File: config.mk
export PLATFORM = ihp-sg13g2
export DESIGN_NAME = mem_stage_unit
export DESIGN_NICKNAME = d
export VERILOG_FILES = /design/src/rtl/mem_stage_pkg.sv /design/src/rtl/mem_stage_unit_lane.sv /design/src/rtl/mem_stage_unit.sv
export SDC_FILE = /design/constraint.sdc
export NUM_CORES = 1
export LEC_CHECK = 0
export ABC_AREA = 1
export BUFFER_PORTS_ARGS = -buffer_cell sg13g2_buf_1
export CAP_MARGIN = 40
export CORE_UTILIZATION = 65
export DETAILED_ROUTE_END_ITERATION = 16
export PLACE_DENSITY = 0.91
export SETUP_SLACK_MARGIN = 0.3
export SLEW_MARGIN = 20
export SYNTH_ARGS = -nofsm -noshare
export SYNTH_HDL_FRONTEND = slang
export SYNTH_HIERARCHICAL = 1
export SYNTH_SLANG_ARGS = --single-unit
File: constraint.sdc
create_clock -name Clk -period 26.7 [get_ports Clk]
set_input_delay 2.67 -clock Clk [delete_from_list [all_inputs] [get_ports Clk]]
set_output_delay 2.67 -clock Clk [all_outputs]
set_load 0.01 [all_outputs]
File: src/rtl/mem_stage_pkg.sv
// mem_stage_pkg: shared definitions for the MIPS32 MEM-stage unit.
//   - Access size encodings carried on EX_MEM_Size (11 behaves as a word).
//   - Stall FSM state type.
//   - byte_enable(): store byte-lane enables from size and address low bits.
package mem_stage_pkg;

  localparam logic [1:0] SZ_WORD = 2'b00;
  localparam logic [1:0] SZ_HALF = 2'b01;
  localparam logic [1:0] SZ_BYTE = 2'b10;

  typedef enum logic {
    ST_IDLE,
    ST_WAIT
  } state_t;

  function automatic logic [3:0] byte_enable(input logic [1:0] size,
                                             input logic [1:0] addr_lo);
    logic [3:0] be;
    case (size)
      SZ_HALF: be = addr_lo[1] ? 4'b1100 : 4'b0011;
      SZ_BYTE: be = 4'b0001 << addr_lo;
      default: be = 4'b1111;
    endcase
    return be;
  endfunction

endpackage

File: src/rtl/mem_stage_unit_lane.sv
// mem_lane_align: combinational byte/half lane logic for data-memory accesses.
// Ports:
//   addr_lo     in  2   effective address bits [1:0]
//   size        in  2   access size (SZ_WORD / SZ_HALF / SZ_BYTE, 11 = word)
//   is_unsigned in  1   zero-extend sub-word loads
//   raw_word    in  32  store data (store path) or memory read word (load path)
//   be          out 4   store byte enables
//   wdata_rep   out 32  store data replicated across lanes
//   rdata_ext   out 32  selected load lane, sign/zero extended
module mem_lane_align
  import mem_stage_pkg::*;
(
  input  logic [1:0]  addr_lo,
  input  logic [1:0]  size,
  input  logic        is_unsigned,
  input  logic [31:0] raw_word,
  output logic [3:0]  be,
  output logic [31:0] wdata_rep,
  output logic [31:0] rdata_ext
);

  logic [7:0]  lane_b;
  logic [15:0] lane_h;

  always_comb begin
    lane_b = raw_word[{addr_lo, 3'b000} +: 8];
    lane_h = addr_lo[1] ? raw_word[31:16] : raw_word[15:0];
    be     = byte_enable(size, addr_lo);
    case (size)
      SZ_BYTE: begin
        wdata_rep = {4{raw_word[7:0]}};
        rdata_ext = is_unsigned ? {24'b0, lane_b} : {{24{lane_b[7]}}, lane_b};
      end
      SZ_HALF: begin
        wdata_rep = {2{raw_word[15:0]}};
        rdata_ext = is_unsigned ? {16'b0, lane_h} : {{16{lane_h[15]}}, lane_h};
      end
      default: begin
        wdata_rep = raw_word;
        rdata_ext = raw_word;
      end
    endcase
  end

endmodule

File: src/rtl/mem_stage_unit.sv
// mem_stage_unit: MIPS32 MEM stage. Routes loads/stores to the external data
// memory or to NUM_BUF internal word buffers, aligns sub-word accesses and
// stalls the pipeline while a multi-cycle memory read is outstanding.
// Ports:
//   Clk, Reset                 clock (rising edge), async active-high reset
//   EX_MEM_Valid/MemRead/MemWrite/Size/Unsigned/BufSel/ALUResult/rt_val
//                              operation from the EX/MEM register
//   MEM_ReadData, MEM_ReadValid registered load result and 1-cycle valid
//   MEM_Stall                  combinational hold for EX/MEM and upstream
//   MEM_Misaligned             registered 1-cycle alignment fault pulse
//   dmem_addr/wdata/be/we/re   data-memory request, dmem_rdata read data
module mem_stage_unit
  import mem_stage_pkg::*;
#(
  parameter int DATA_W      = 32,
  parameter int ADDR_W      = 32,
  parameter int NUM_BUF     = 2,
  parameter int BUF_DEPTH   = 8,
  parameter int MEM_LATENCY = 1
) (
  input  logic               Clk,
  input  logic               Reset,
  input  logic               EX_MEM_Valid,
  input  logic               EX_MEM_MemRead,
  input  logic               EX_MEM_MemWrite,
  input  logic [1:0]         EX_MEM_Size,
  input  logic               EX_MEM_Unsigned,
  input  logic [NUM_BUF-1:0] EX_MEM_BufSel,
  input  logic [ADDR_W-1:0]  EX_MEM_ALUResult,
  input  logic [DATA_W-1:0]  EX_MEM_rt_val,
  output logic [DATA_W-1:0]  MEM_ReadData,
  output logic               MEM_ReadValid,
  output logic               MEM_Stall,
  output logic               MEM_Misaligned,
  output logic [ADDR_W-1:0]  dmem_addr,
  output logic [DATA_W-1:0]  dmem_wdata,
  output logic [3:0]         dmem_be,
  output logic               dmem_we,
  output logic               dmem_re,
  input  logic [DATA_W-1:0]  dmem_rdata
);

  localparam int IDX_W = $clog2(BUF_DEPTH);
  localparam int CH_W  = (NUM_BUF > 1) ? $clog2(NUM_BUF) : 1;
  localparam int CNT_W = (MEM_LATENCY > 1) ? $clog2(MEM_LATENCY) : 1;
  localparam logic [CNT_W-1:0] CNT_LOAD = CNT_W'(MEM_LATENCY - 1);

  state_t             state;
  logic [CNT_W-1:0]   cnt;
  logic [ADDR_W-1:0]  addr_q;
  logic [1:0]         size_q;
  logic               uns_q;

  logic               in_wait;
  logic               accept, buf_hit, is_store, is_load, mis_addr;
  logic               misaligned, buf_store, buf_load, mem_store, mem_load;
  logic [CH_W-1:0]    buf_ch;
  logic [IDX_W-1:0]   buf_idx;
  logic [DATA_W-1:0]  buf_rdata;
  logic [DATA_W-1:0]  bufs [NUM_BUF][BUF_DEPTH];

  logic [1:0]         lane_addr, lane_size;
  logic               lane_uns;
  logic [31:0]        lane_raw, lane_wdata, lane_rdata;
  logic [3:0]         lane_be;

  // Operation decode; only meaningful while idle.
  always_comb begin
    buf_ch = '0;
    // Scan downwards so the lowest selected channel is assigned last.
    for (int unsigned i = NUM_BUF; i > 0; i--) begin
      if (EX_MEM_BufSel[i-1]) buf_ch = CH_W'(i - 1);
    end
    buf_idx  = EX_MEM_ALUResult[IDX_W-1:0];
    buf_hit  = |EX_MEM_BufSel;
    in_wait  = (state == ST_WAIT);
    accept   = EX_MEM_Valid && (state == ST_IDLE);
    is_store = EX_MEM_MemWrite;
    is_load  = EX_MEM_MemRead && !EX_MEM_MemWrite;
    case (EX_MEM_Size)
      SZ_HALF: mis_addr = EX_MEM_ALUResult[0];
      SZ_BYTE: mis_addr = 1'b0;
      default: mis_addr = (EX_MEM_ALUResult[1:0] != 2'b00);
    endcase
    misaligned = accept && !buf_hit && (is_store || is_load) && mis_addr;
    buf_store  = accept && buf_hit && is_store;
    buf_load   = accept && buf_hit && is_load;
    mem_store  = accept && !buf_hit && is_store && !mis_addr;
    mem_load   = accept && !buf_hit && is_load && !mis_addr;
  end

  assign buf_rdata = bufs[buf_ch][buf_idx];

  // One aligner serves both directions: the store path in IDLE, the read
  // capture in WAIT using the attributes latched at accept.
  always_comb begin
    lane_addr = in_wait ? addr_q[1:0] : EX_MEM_ALUResult[1:0];
    lane_size = in_wait ? size_q : EX_MEM_Size;
    lane_uns  = in_wait ? uns_q : EX_MEM_Unsigned;
    lane_raw  = in_wait ? dmem_rdata : EX_MEM_rt_val;
  end

  mem_lane_align u_lane (
    .addr_lo     (lane_addr),
    .size        (lane_size),
    .is_unsigned (lane_uns),
    .raw_word    (lane_raw),
    .be          (lane_be),
    .wdata_rep   (lane_wdata),
    .rdata_ext   (lane_rdata)
  );

  // Request outputs and stall are combinational, so they are gated by the
  // asynchronous reset to drop immediately rather than at the next edge.
  always_comb begin
    dmem_addr  = '0;
    dmem_wdata = '0;
    dmem_be    = '0;
    dmem_we    = 1'b0;
    dmem_re    = 1'b0;
    if (!Reset) begin
      if (mem_store) begin
        dmem_addr  = EX_MEM_ALUResult;
        dmem_wdata = lane_wdata;
        dmem_be    = lane_be;
        dmem_we    = 1'b1;
      end else if (mem_load) begin
        dmem_addr = EX_MEM_ALUResult;
        dmem_re   = 1'b1;
      end else if (in_wait) begin
        dmem_addr = addr_q;
      end
    end
  end

  assign MEM_Stall = !Reset && (mem_load || (in_wait && (cnt != '0)));

  always_ff @(posedge Clk or posedge Reset) begin
    if (Reset) begin
      state          <= ST_IDLE;
      cnt            <= '0;
      addr_q         <= '0;
      size_q         <= '0;
      uns_q          <= 1'b0;
      MEM_ReadData   <= '0;
      MEM_ReadValid  <= 1'b0;
      MEM_Misaligned <= 1'b0;
    end else begin
      MEM_ReadValid  <= 1'b0;
      MEM_Misaligned <= 1'b0;
      case (state)
        ST_IDLE: begin
          if (misaligned) begin
            MEM_Misaligned <= 1'b1;
          end else if (buf_load) begin
            MEM_ReadData  <= buf_rdata;
            MEM_ReadValid <= 1'b1;
          end else if (mem_load) begin
            state  <= ST_WAIT;
            cnt    <= CNT_LOAD;
            addr_q <= EX_MEM_ALUResult;
            size_q <= EX_MEM_Size;
            uns_q  <= EX_MEM_Unsigned;
          end
        end
        ST_WAIT: begin
          if (cnt == '0) begin
            MEM_ReadData  <= lane_rdata;
            MEM_ReadValid <= 1'b1;
            state         <= ST_IDLE;
          end else begin
            cnt <= cnt - 1'b1;
          end
        end
        default: state <= ST_IDLE;
      endcase
    end
  end

  always_ff @(posedge Clk or posedge Reset) begin
    if (Reset) begin
      for (int unsigned c = 0; c < NUM_BUF; c++) begin
        for (int unsigned w = 0; w < BUF_DEPTH; w++) begin
          bufs[CH_W'(c)][IDX_W'(w)] <= '0;
        end
      end
    end else if (buf_store) begin
      bufs[buf_ch][buf_idx] <= EX_MEM_rt_val;
    end
  end

endmodule

File: ihp-sg13g2_excerpts/config.mk
# From ihp-sg13g2/config.mk (excerpt)
# A value set with ?= is a default, which the design's own settings replace.
export DONT_USE_CELLS += \
sg13g2_lgcp_1 \
sg13g2_sighold \
sg13g2_slgcp_1 \
sg13g2_dfrbp_2
export IO_PLACER_V ?= Metal2
export IO_PLACER_H ?= Metal3
export CORE_MARGIN ?= 17.5
export PLACE_DENSITY ?= 0.65
export MIN_ROUTING_LAYER    ?= Metal2
export MAX_ROUTING_LAYER    ?= Metal5
File: ihp-sg13g2_excerpts/tech.lef
# From ihp-sg13g2/lef/sg13g2_tech.lef (excerpt)
LAYER Metal2
  TYPE ROUTING ;
  DIRECTION VERTICAL ;
  PITCH 0.48 ;
  WIDTH 0.20 ;
END Metal2
LAYER Metal3
  TYPE ROUTING ;
  DIRECTION HORIZONTAL ;
  PITCH 0.42 ;
  WIDTH 0.20 ;
END Metal3
LAYER Metal4
  TYPE ROUTING ;
  DIRECTION VERTICAL ;
  PITCH 0.48 ;
  WIDTH 0.20 ;
END Metal4
LAYER Metal5
  TYPE ROUTING ;
  DIRECTION HORIZONTAL ;
  PITCH 0.42 ;
  WIDTH 0.20 ;
END Metal5
# From ihp-sg13g2/lef/sg13g2_stdcell.lef (excerpt)
SITE CoreSite
  CLASS CORE ;
  SIZE 0.48 BY 3.78 ;
END CoreSite
File: ihp-sg13g2_excerpts/setRC.tcl
# From ihp-sg13g2/setRC.tcl (excerpt)
# Resistance in kohm and capacitance in pF, per um of wire. Final timing uses extracted values instead.
set_layer_rc -layer Metal2 -resistance 2.53519E-03 -capacitance 1.69121E-04
set_layer_rc -layer Metal3 -resistance 1.54329E-03 -capacitance 1.82832E-04
set_layer_rc -layer Metal4 -resistance 6.31424E-04 -capacitance 1.66454E-04
set_layer_rc -layer Metal5 -resistance 6.84051E-04 -capacitance 8.57431E-05
set_wire_rc -signal -resistance 2.07259E-03 -capacitance 1.73072E-04
set_wire_rc -clock -resistance 2.48603E-03 -capacitance 1.44812E-04
File: ihp-sg13g2_excerpts/cells.lib
/* An excerpt, not the whole library; the values are those that the flow read. It holds, for a
   selection of cell families, the type with the most total area after synthesis. Some cells of the
   worst setup path after layout are included. Some of that path's arcs have their delay table, in
   full. Where several tables fit an arc's edges, the slowest sets its delay; tables that set no
   delay on this path are left out. Other cells, attributes and tables are omitted. */
/* ihp-sg13g2/lib/sg13g2_stdcell_typ_1p20V_25C.lib */
library (sg13g2_stdcell_typ_1p20V_25C) {
  delay_model : table_lookup;
  capacitive_load_unit (1,pf);
  leakage_power_unit : "1pW";
  time_unit : "1ns";
  voltage_unit : "1V";
  nom_temperature : 25;
  nom_voltage : 1.2;
  operating_conditions (sg13g2_stdcell_typ_1p20V_25C) {
    process : 1;
    temperature : 25;
    voltage : 1.2;
  }
  lu_table_template (TIMING_DELAY_7x7ds1) {
    variable_1 : input_net_transition;
    variable_2 : total_output_net_capacitance;
  }
  cell (sg13g2_a22oi_1) {
    area : 10.8486;
    pin (Y) {
      direction : "output";
      function : "!((A1*A2)+(B1*B2))";
      timing () {
        related_pin : "B2";
        timing_sense : negative_unate;
        timing_type : combinational;
        when : "(A1 * !A2)";
        cell_fall (TIMING_DELAY_7x7ds1) {
          index_1 ("0.0186, 0.0966, 0.174, 0.3294, 0.6408, 1.263, 2.5074");
          index_2 ("0.001, 0.0234, 0.039, 0.0648, 0.108, 0.18, 0.3");
          values ( \
            "0.0346027, 0.128508, 0.192537, 0.297978, 0.474808, 0.768829, 1.25867", \
            "0.0598503, 0.170419, 0.23514, 0.340913, 0.517417, 0.811947, 1.30177", \
            "0.0741788, 0.206527, 0.275347, 0.382694, 0.559502, 0.853616, 1.34394", \
            "0.0935818, 0.263053, 0.343488, 0.461037, 0.642365, 0.936887, 1.42612", \
            "0.1207, 0.346919, 0.449692, 0.590871, 0.795374, 1.10384, 1.59528", \
            "0.156251, 0.466003, 0.601299, 0.786018, 1.0386, 1.39681, 1.92503", \
            "0.202641, 0.623543, 0.812434, 1.06019, 1.39482, 1.84742, 2.47895" \
          );
        }
      }
    }
    pin (A1) {
      direction : "input";
      capacitance : 0.00310361;
    }
    pin (A2) {
      direction : "input";
      capacitance : 0.00309569;
    }
    pin (B1) {
      direction : "input";
      capacitance : 0.00303787;
    }
    pin (B2) {
      direction : "input";
      capacitance : 0.00301539;
    }
  }
  cell (sg13g2_buf_4) {
    area : 14.5152;
    cell_leakage_power : 337.354;
    pin (X) {
      direction : "output";
      function : "A";
    }
    pin (A) {
      direction : "input";
      capacitance : 0.00370215;
    }
  }
  cell (sg13g2_dfrbpq_1) {
    area : 48.9888;
    cell_leakage_power : 510.516;
    pin (Q) {
      direction : "output";
      function : "IQ";
    }
    pin (CLK) {
      direction : "input";
      capacitance : 0.00276968;
    }
    pin (D) {
      direction : "input";
      capacitance : 0.00141962;
    }
    pin (RESET_B) {
      direction : "input";
      capacitance : 0.00508666;
    }
    ff (IQ,IQN) {
      clear : "RESET_B'";
      clocked_on : "CLK";
      next_state : "D";
    }
  }
  cell (sg13g2_nand2_1) {
    area : 7.2576;
    cell_leakage_power : 81.2456;
    pin (Y) {
      direction : "output";
      function : "!(A*B)";
      timing () {
        related_pin : "A";
        timing_sense : negative_unate;
        timing_type : combinational;
        cell_fall (TIMING_DELAY_7x7ds1) {
          index_1 ("0.0186, 0.0966, 0.174, 0.3294, 0.6408, 1.263, 2.5074");
          index_2 ("0.001, 0.0234, 0.039, 0.0648, 0.108, 0.18, 0.3");
          values ( \
            "0.0301493, 0.124142, 0.187883, 0.29313, 0.469409, 0.762919, 1.25192", \
            "0.0529312, 0.165599, 0.230177, 0.335584, 0.511926, 0.805905, 1.2946", \
            "0.0657727, 0.201198, 0.27019, 0.377409, 0.55381, 0.84744, 1.33675", \
            "0.083334, 0.257155, 0.338092, 0.455491, 0.636576, 0.930417, 1.41947", \
            "0.108238, 0.339725, 0.442995, 0.58445, 0.789091, 1.09727, 1.58804", \
            "0.142924, 0.458353, 0.594399, 0.778627, 1.03151, 1.38982, 1.91688", \
            "0.191579, 0.617376, 0.80621, 1.05328, 1.38733, 1.84044, 2.47157" \
          );
        }
      }
    }
    pin (A) {
      direction : "input";
      capacitance : 0.00288593;
    }
    pin (B) {
      direction : "input";
      capacitance : 0.00297812;
    }
  }
  cell (sg13g2_nor2_1) {
    area : 7.2576;
    cell_leakage_power : 82.9235;
    pin (Y) {
      direction : "output";
      function : "!(A+B)";
    }
    pin (A) {
      direction : "input";
      capacitance : 0.00304068;
    }
    pin (B) {
      direction : "input";
      capacitance : 0.00291906;
    }
  }
  cell (sg13g2_o21ai_1) {
    area : 9.072;
    cell_leakage_power : 126.64;
    pin (Y) {
      direction : "output";
      function : "!((A1+A2)*B1)";
      timing () {
        related_pin : "B1";
        timing_sense : negative_unate;
        timing_type : combinational;
        when : "(!A1 * A2)";
        cell_rise (TIMING_DELAY_7x7ds1) {
          index_1 ("0.0186, 0.0966, 0.174, 0.3294, 0.6408, 1.263, 2.5074");
          index_2 ("0.001, 0.0234, 0.039, 0.0648, 0.108, 0.18, 0.3");
          values ( \
            "0.0262113, 0.103863, 0.156151, 0.242507, 0.386914, 0.627693, 1.0289", \
            "0.049992, 0.147256, 0.200681, 0.287231, 0.43188, 0.672791, 1.0747", \
            "0.0625123, 0.18345, 0.241251, 0.329751, 0.474512, 0.715363, 1.11694", \
            "0.0802571, 0.241576, 0.311932, 0.411152, 0.56194, 0.803997, 1.20556", \
            "0.103777, 0.328262, 0.421662, 0.547293, 0.722422, 0.979961, 1.38616", \
            "0.13537, 0.446501, 0.576663, 0.744918, 0.972709, 1.28196, 1.72688", \
            "0.176977, 0.604649, 0.788552, 1.02673, 1.33513, 1.7471, 2.29607" \
          );
        }
      }
    }
    pin (A1) {
      direction : "input";
      capacitance : 0.00337155;
    }
    pin (A2) {
      direction : "input";
      capacitance : 0.0033406;
    }
    pin (B1) {
      direction : "input";
      capacitance : 0.00320963;
    }
  }
}
# Word-level counts from Yosys, hierarchy flattened
# Index checks and enable logic that the tools add are counted.
[totals]
ff_bits = 583
input_bits = 106
out_inout_bits = 105
wordCells = 129
[op_classes]
add_sub_neg = 1
n_lt_le_gt_ge = 4
eq_ne = 9
shifts = 2
n_mux = 57
bitwise_logic = 5
n_reduce_logical = 27
[op_table]
columns = ["cell", "n"]
rows = [
  ["$mux 256", 4],
  ["$bwmux 512", 1],
  ["$mux 32", 15],
  ["$demux 256 s1", 1],
  ["$pmux 32 s2", 3],
  ["$bmux 32 s3", 1],
  ["$demux 32 s3", 1],
  ["$shiftx 32x6->8", 1],
  ["$mux 1", 20],
  ["$logic_and 1x1->1", 16],
  ["$mux 16", 1],
  ["$mux 4", 3],
  ["$ne 2x2->1 const B", 5],
  ["$pmux 1 s2", 4],
  ["$pmux 4 s2", 1],
  ["$reduce_and 3->1", 2],
  ["$eq 2x1->1 const B", 2],
  ["$eq 2x2->1 const B", 2],
  ["$ge 4x4->1 const B", 1],
  ["$logic_not 1->1", 4],
  ["$lt 4x1->1 const B", 1],
  ["$mux 2", 2],
  ["$not 3->4", 1],
  ["$reduce_and 4->1", 1],
  ["other kinds (9)", 12],
]

# Longest topological paths before layout
[depth]
depth_word = 12
ltp_mapped = 18
ltp_nobuf = 14

# Cells and area by module
# Netlist, hierarchy kept.
[modules_own_cells]
columns = ["module", "n_inst", "cells_per_inst", "area_per_inst_um2", "seq_area_each_um2"]
rows = [
  ["mem_stage_unit", 1, 3327, 52337.0, 28511.5],
  ["mem_lane_align", 1, 196, 1583.7, 0.0],
]

# Least setup slack after synthesis
# No wires, ideal clock.
[synth_path]
kind = "in2out"
startpoint = "input port Reset"
endpoint = "output port dmem_be[0]"
arrival_time_ns = 12.496
required_time_ns = 24.030
setup_slack_ns = 11.534
cell_stages = 7
path_buffers = 2
path_cell_list = "buf_1 -> inv_1 -> nand3b_1 -> nor2b_2 -> inv_2 -> buf_2 -> nor2b_1"
[synth_between]
elab_chain_cells = 1
[synth_rtl]
columns = ["item", "line", "rtl"]
rows = [
  ["from (decl)", "mem_stage_unit.sv:22", "input logic Reset,"],
  ["$mux 4", "mem_stage_unit.sv:121", "if (!Reset) begin"],
  ["to (decl)", "mem_stage_unit.sv:37", "output logic [3:0] dmem_be,"],
]
# No other way between the ends.

# Worst setup path in the final report
[layout_path]
startpoint = "input port EX_MEM_Size[0]"
endpoint = "output port dmem_addr[12]"
[layout_between]
elab_chain_cells = 7
word_cells_on_any_way = 9
cone_classes = "2 x eq/ne; 4 x mux; 3 x reduce/logical"
[layout_rtl]
columns = ["item", "line", "rtl"]
rows = [
  ["from (decl)", "mem_stage_unit.sv:26", "input logic [1:0] EX_MEM_Size,"],
  ["$eq 2x2->1 or $eq 2x1->1 (tied branches)", "mem_stage_unit.sv:80", "case (EX_MEM_Size)"],
  ["$pmux 1 s2 *", "mem_stage_unit.sv:80", ""],
  ["$logic_not 1->1 *", "mem_stage_unit.sv:88, mem_stage_unit.sv:89", ""],
  ["$logic_and 1x1->1", "mem_stage_unit.sv:89", "mem_load = accept && !buf_hit && is_load && !mis_addr;"],
  ["$mux 32", "mem_stage_unit.sv:127", "end else if (mem_load) begin"],
  ["$mux 32 *", "mem_stage_unit.sv:122", "if (mem_store) begin"],
  ["$mux 32 *", "mem_stage_unit.sv:121", ""],
  ["to (decl)", "mem_stage_unit.sv:35", "output logic [ADDR_W-1:0] dmem_addr,"],
]
# Mark *: on every way between the ends. The rest lies on a longest branch, timed or not.

# The excerpt's cells in the synthesized netlist
[synth_cells_by_type]
columns = ["lib_cell", "n", "total_area_um2"]
rows = [
  ["dfrbpq_1", 582, 28511.5],
  ["nand2_1", 1055, 7656.8],
  ["o21ai_1", 635, 5760.7],
  ["buf_4", 110, 1596.7],
  ["nor2_1", 180, 1306.4],
  ["a22oi_1", 37, 401.4],
  ["other types (19)", 924, 8687.3],
  ["total", 3523, 53920.8],
]

# Worst setup path after layout, arc by arc
# Extracted parasitics: loads include the wires, and delays are computed at the effective capacitance, not at the whole load.
[layout_path_start]
kind = "in2out"
input_arrival_ns = 2.6700
[layout_arcs]
columns = ["lib_cell", "arc", "edge_in_out", "wire_delay_in_ns", "input_slew_ns", "load_pF", "cell_delay_ns"]
rows = [
  ["buf_1", "A->X", "rise->rise", 0.0001, 0.0002, 0.0119, 0.0737],
  ["inv_1", "A->Y", "rise->fall", 0.0002, 0.0562, 0.0154, 0.0711],
  ["o21ai_1", "A2->Y", "fall->rise", 0.0000, 0.0600, 0.0052, 0.1044],
  ["nand2_1", "A->Y", "rise->fall", 0.0000, 0.0903, 0.0062, 0.0767],
  ["o21ai_1", "B1->Y", "fall->rise", 0.0001, 0.0570, 0.0154, 0.0939],
  ["and2_1", "A->X", "rise->rise", 0.0001, 0.1820, 0.0232, 0.1911],
  ["buf_1", "A->X", "rise->rise", 0.0002, 0.1040, 0.0256, 0.1574],
  ["buf_1", "A->X", "rise->rise", 0.0002, 0.1107, 0.0278, 0.1654],
  ["buf_1", "A->X", "rise->rise", 0.0003, 0.1196, 0.0361, 0.1906],
  ["a22oi_1", "B2->Y", "rise->fall", 0.0010, 0.1529, 0.0040, 0.0869],
  ["nor2_1", "B->Y", "fall->rise", 0.0000, 0.0743, 0.0049, 0.0763],
  ["buf_1", "A->X", "rise->rise", 0.0001, 0.0665, 0.0161, 0.1144],
]
[layout_path_end]
arrival_time_ns = 4.0745
required_time_ns = 24.0300
setup_slack_ns = 19.9555

==> summary.md <==
| Metric | Value |
|---|---|
| Register area share after synthesis | `0.529` |
| Clock Skew | `0.0108 ns` |
| Initial DRT Pass Iterations | `5` |
| Total Wirelength | `143 mm` |
| Status | `finished with violations` |
| Post-DR vias/cell | `approximately 7.2` |
| FMAX | `around 150 MHz` |
| Leakage | `1840 nW` |
| Post_cts resized | `0` |
| Pwr Density | `just over 40 mW/mm2` |
| Die Span X | `323 um` |
| Count leader, synth | `nand2_1` |
| Reg2reg setup slack | `approximately 24 ns` |
| Nature of the critical path endpoint | `output port` |
| Root buffer selected by CTS | `buf_16` |
| Critical Path RT | `~24 ns` |
| Clock latency on the worst-skew pair | `0.33 ns` |
| Tap cells | `0` |
| Violated checks | `fanout limit` |
| Period minus WS final | `6.74 ns` |
| Design area | `just under 0.06 mm2` |
| # rows | `75` |
| Nets@finish | `roughly 4,100` |
| Clock Path Buffers | `3` |
| Cell Count, Final, Fillers Out | `approximately 4,000` |
| Vias in the first global route | `27,200` |
| Layout area overhead | `10.1%` |
| Core Area | `roughly 0.082 mm2` |
| Number of max-cap violations | `0` |
| Top cells by count, synth | `1,055 x nand2_1, 635 x o21ai_1, 582 x dfrbpq_1` |
| Initial core utilization | `0.662` |
| CP Launch Type | `input pin` |
| Cts bufs inserted | `90` |
| Pre-CTS setup slack | `approximately 20 ns` |
| Clk sink count | `slightly below 600` |
| Setup TNS Final | `0 ns` |
| Remaining Overflow, GRT | `0` |
| Yosys Warn Count | `4` |
| Ports | `between 200 and 250` |
| RSZ-0062 raised after global routing | `false` |
| Fin. Hold Viols | `0` |
| Routability cong. | `between 0.5 and 0.6` |
| Post-Syn Nets | `around 3,600` |
| Most used DFF post-synth | `dfrbpq_1` |
| Post-detailed-route wirelength per cell | `approximately 36 um` |
| HP Class | `reg -> reg` |
| Die area | `0.104 mm2` |
| Antenna-violating nets left | `0` |
| CTS tree | `done` |
| Iter 0 DRT Violations | `3,257` |
| Crit path from | `EX_MEM_Size[0]` |
| Setup slack after layout | `between 15 and 20 ns` |
| H-tree depth | `4` |
| Critical path type | `in -> out` |
| Final Max Tran Viols | `0` |
| FF+latch count, synth | `approximately 580` |
| Top cells by area, synth | `dfrbpq_1 53%, nand2_1 14%, o21ai_1 11%, nand3_1 3.9%, buf_4 3.0%` |
| Placed cell areas | `approximately 0.055 mm2` |
| Diode count | `0` |
| Fin crit share | `0.253` |
| DRC violations left | `0` |
| Post-Synthesis Cells | `between 3,000 and 4,000` |
| Tot GR Track Use | `0.175` |
| Synth unique cells | `25` |
| Hold path start | `bufs[499]` |
| R2r startpoint | `in_wait` |
| Syn avg cell area | `15.3 um2` |
| Max FO, Critical Path | `8` |
| Slew @ Worst Pin | `between 0.7 and 0.8 ns` |
| Placed Cells | `slightly below 4,000` |
| Max_slew headroom | `0.694` |
| Die Ht | `approximately 320 um` |
| Max-fanout violation count | `1` |
| Synth area leader | `dfrbpq_1` |
| WP data arrival | `4.07 ns` |
| Via Count | `28,900` |
| Hold-fix buffers, CTS | `0` |
| Post-DP HPWL | `roughly 100 mm` |
| Worst VDD drop | `0.726 mV` |
| Global-route wire length before repair | `210 mm` |
| Initial antenna violation count | `0` |
| Largest net degree at the start of global routing | `17` |
| Final setup viols | `0` |
| Port bufs | `between 200 and 250` |
| Share of cells above drive strength 1 | `0.0334` |
| Cell area after synthesis | `around 0.054 mm2` |
| Post-synth top area share | `0.529` |
| Postcts setup bufs | `0` |
| Reg clk slew, reported paths | `0.03 ns` |
## cell type report
cell class	count	area [um2]
Clock buffer	97	4400
Inverter	202	1130
Timing Repair Buffer	679	4930
Multi-Input combinational cell	2452	20400
Clock inverter	1	7.26
Fill cell	3300	22100
Sequential cell	582	28500
## worst max-delay path: stages
cell and delay, ns:
buf_1 0.07, inv_1 0.07, o21ai_1 0.10, nand2_1 0.08, o21ai_1 0.09, and2_1 0.19
buf_1 0.16, buf_1 0.17, buf_1 0.19, a22oi_1 0.09, nor2_1 0.08, buf_1 0.11
## registers in the layout, summed over array words and instances (netlist names)
signal,count
size_q,2
bufs,512
uns_q,1
in_wait,1
addr_q,32
MEM_ReadValid,1
MEM_ReadData,32
MEM_Misaligned,1
## per-stage QoR
step / total power [mW] / util / hold WS, ns
final: 2.43 / 0.729 / 0.289
after global routing: 2.47 / 0.729 / 0.297
after CTS: 2.40 / 0.729 / 0.289
after detailed placement: 1.61 / 0.675 / 0.280
after global placement: 1.60 / 0.675 / 0.275
after floorplan: 1.58 / - / 0.265
## final timing paths
kind | endpoint | cells after the start
hold reg to reg | bufs[499] | 2
setup / recovery | dmem_addr[12] | 12
min in group asynchronous | addr_q[28] | 3
max in group asynchronous | bufs[52] | 11
hold / removal | bufs[499] | 2
setup reg to reg | bufs[90] | 14
## placed cells by master (no fill, tap or decap), types with 7 or more instances in the layout
master,n
nand2_1,1055
buf_1,679
o21ai_1,635
dfrbpq_1,582
nand3_1,230
inv_1,193
nor2_1,180
nor2b_1,123
buf_16,97
nor3_1,63
a21oi_1,62
a22oi_1,37
mux2_1,29
nor2_2,12
nand2_2,11
nand2b_1,7
## cells by family (layout without fill, tap and decap cells)
group	after synthesis	count (layout)	share of synthesized area
AND/OR/NAND/NOR	1689	1689	0.244
AO/OA/AOI/OAI	734	734	0.125
flip-flops	582	582	0.529
buffers and inverters	489	979	0.0928
multiplexers	29	29	0.00976
## report_power, final
part / internal, mW / switching, mW / total [mW]
Clock: 0.527 / 0.272 / 0.801
Sequential: 1.37 / 0.0530 / 1.42
Combinational: 0.0709 / 0.131 / 0.203
## routing by layer
layer	GRT usage	up-vias	wire length (um)	share of wire
Metal2	0.393	13500	58000	0.41
Metal1	-	12800	-	-
Metal3	0.283	2472	65400	0.46
Metal5	0.00325	-	1610	0.011
Metal4	0.0307	167	18100	0.13
No activity file was read; power rests on OpenSTA's default activity.
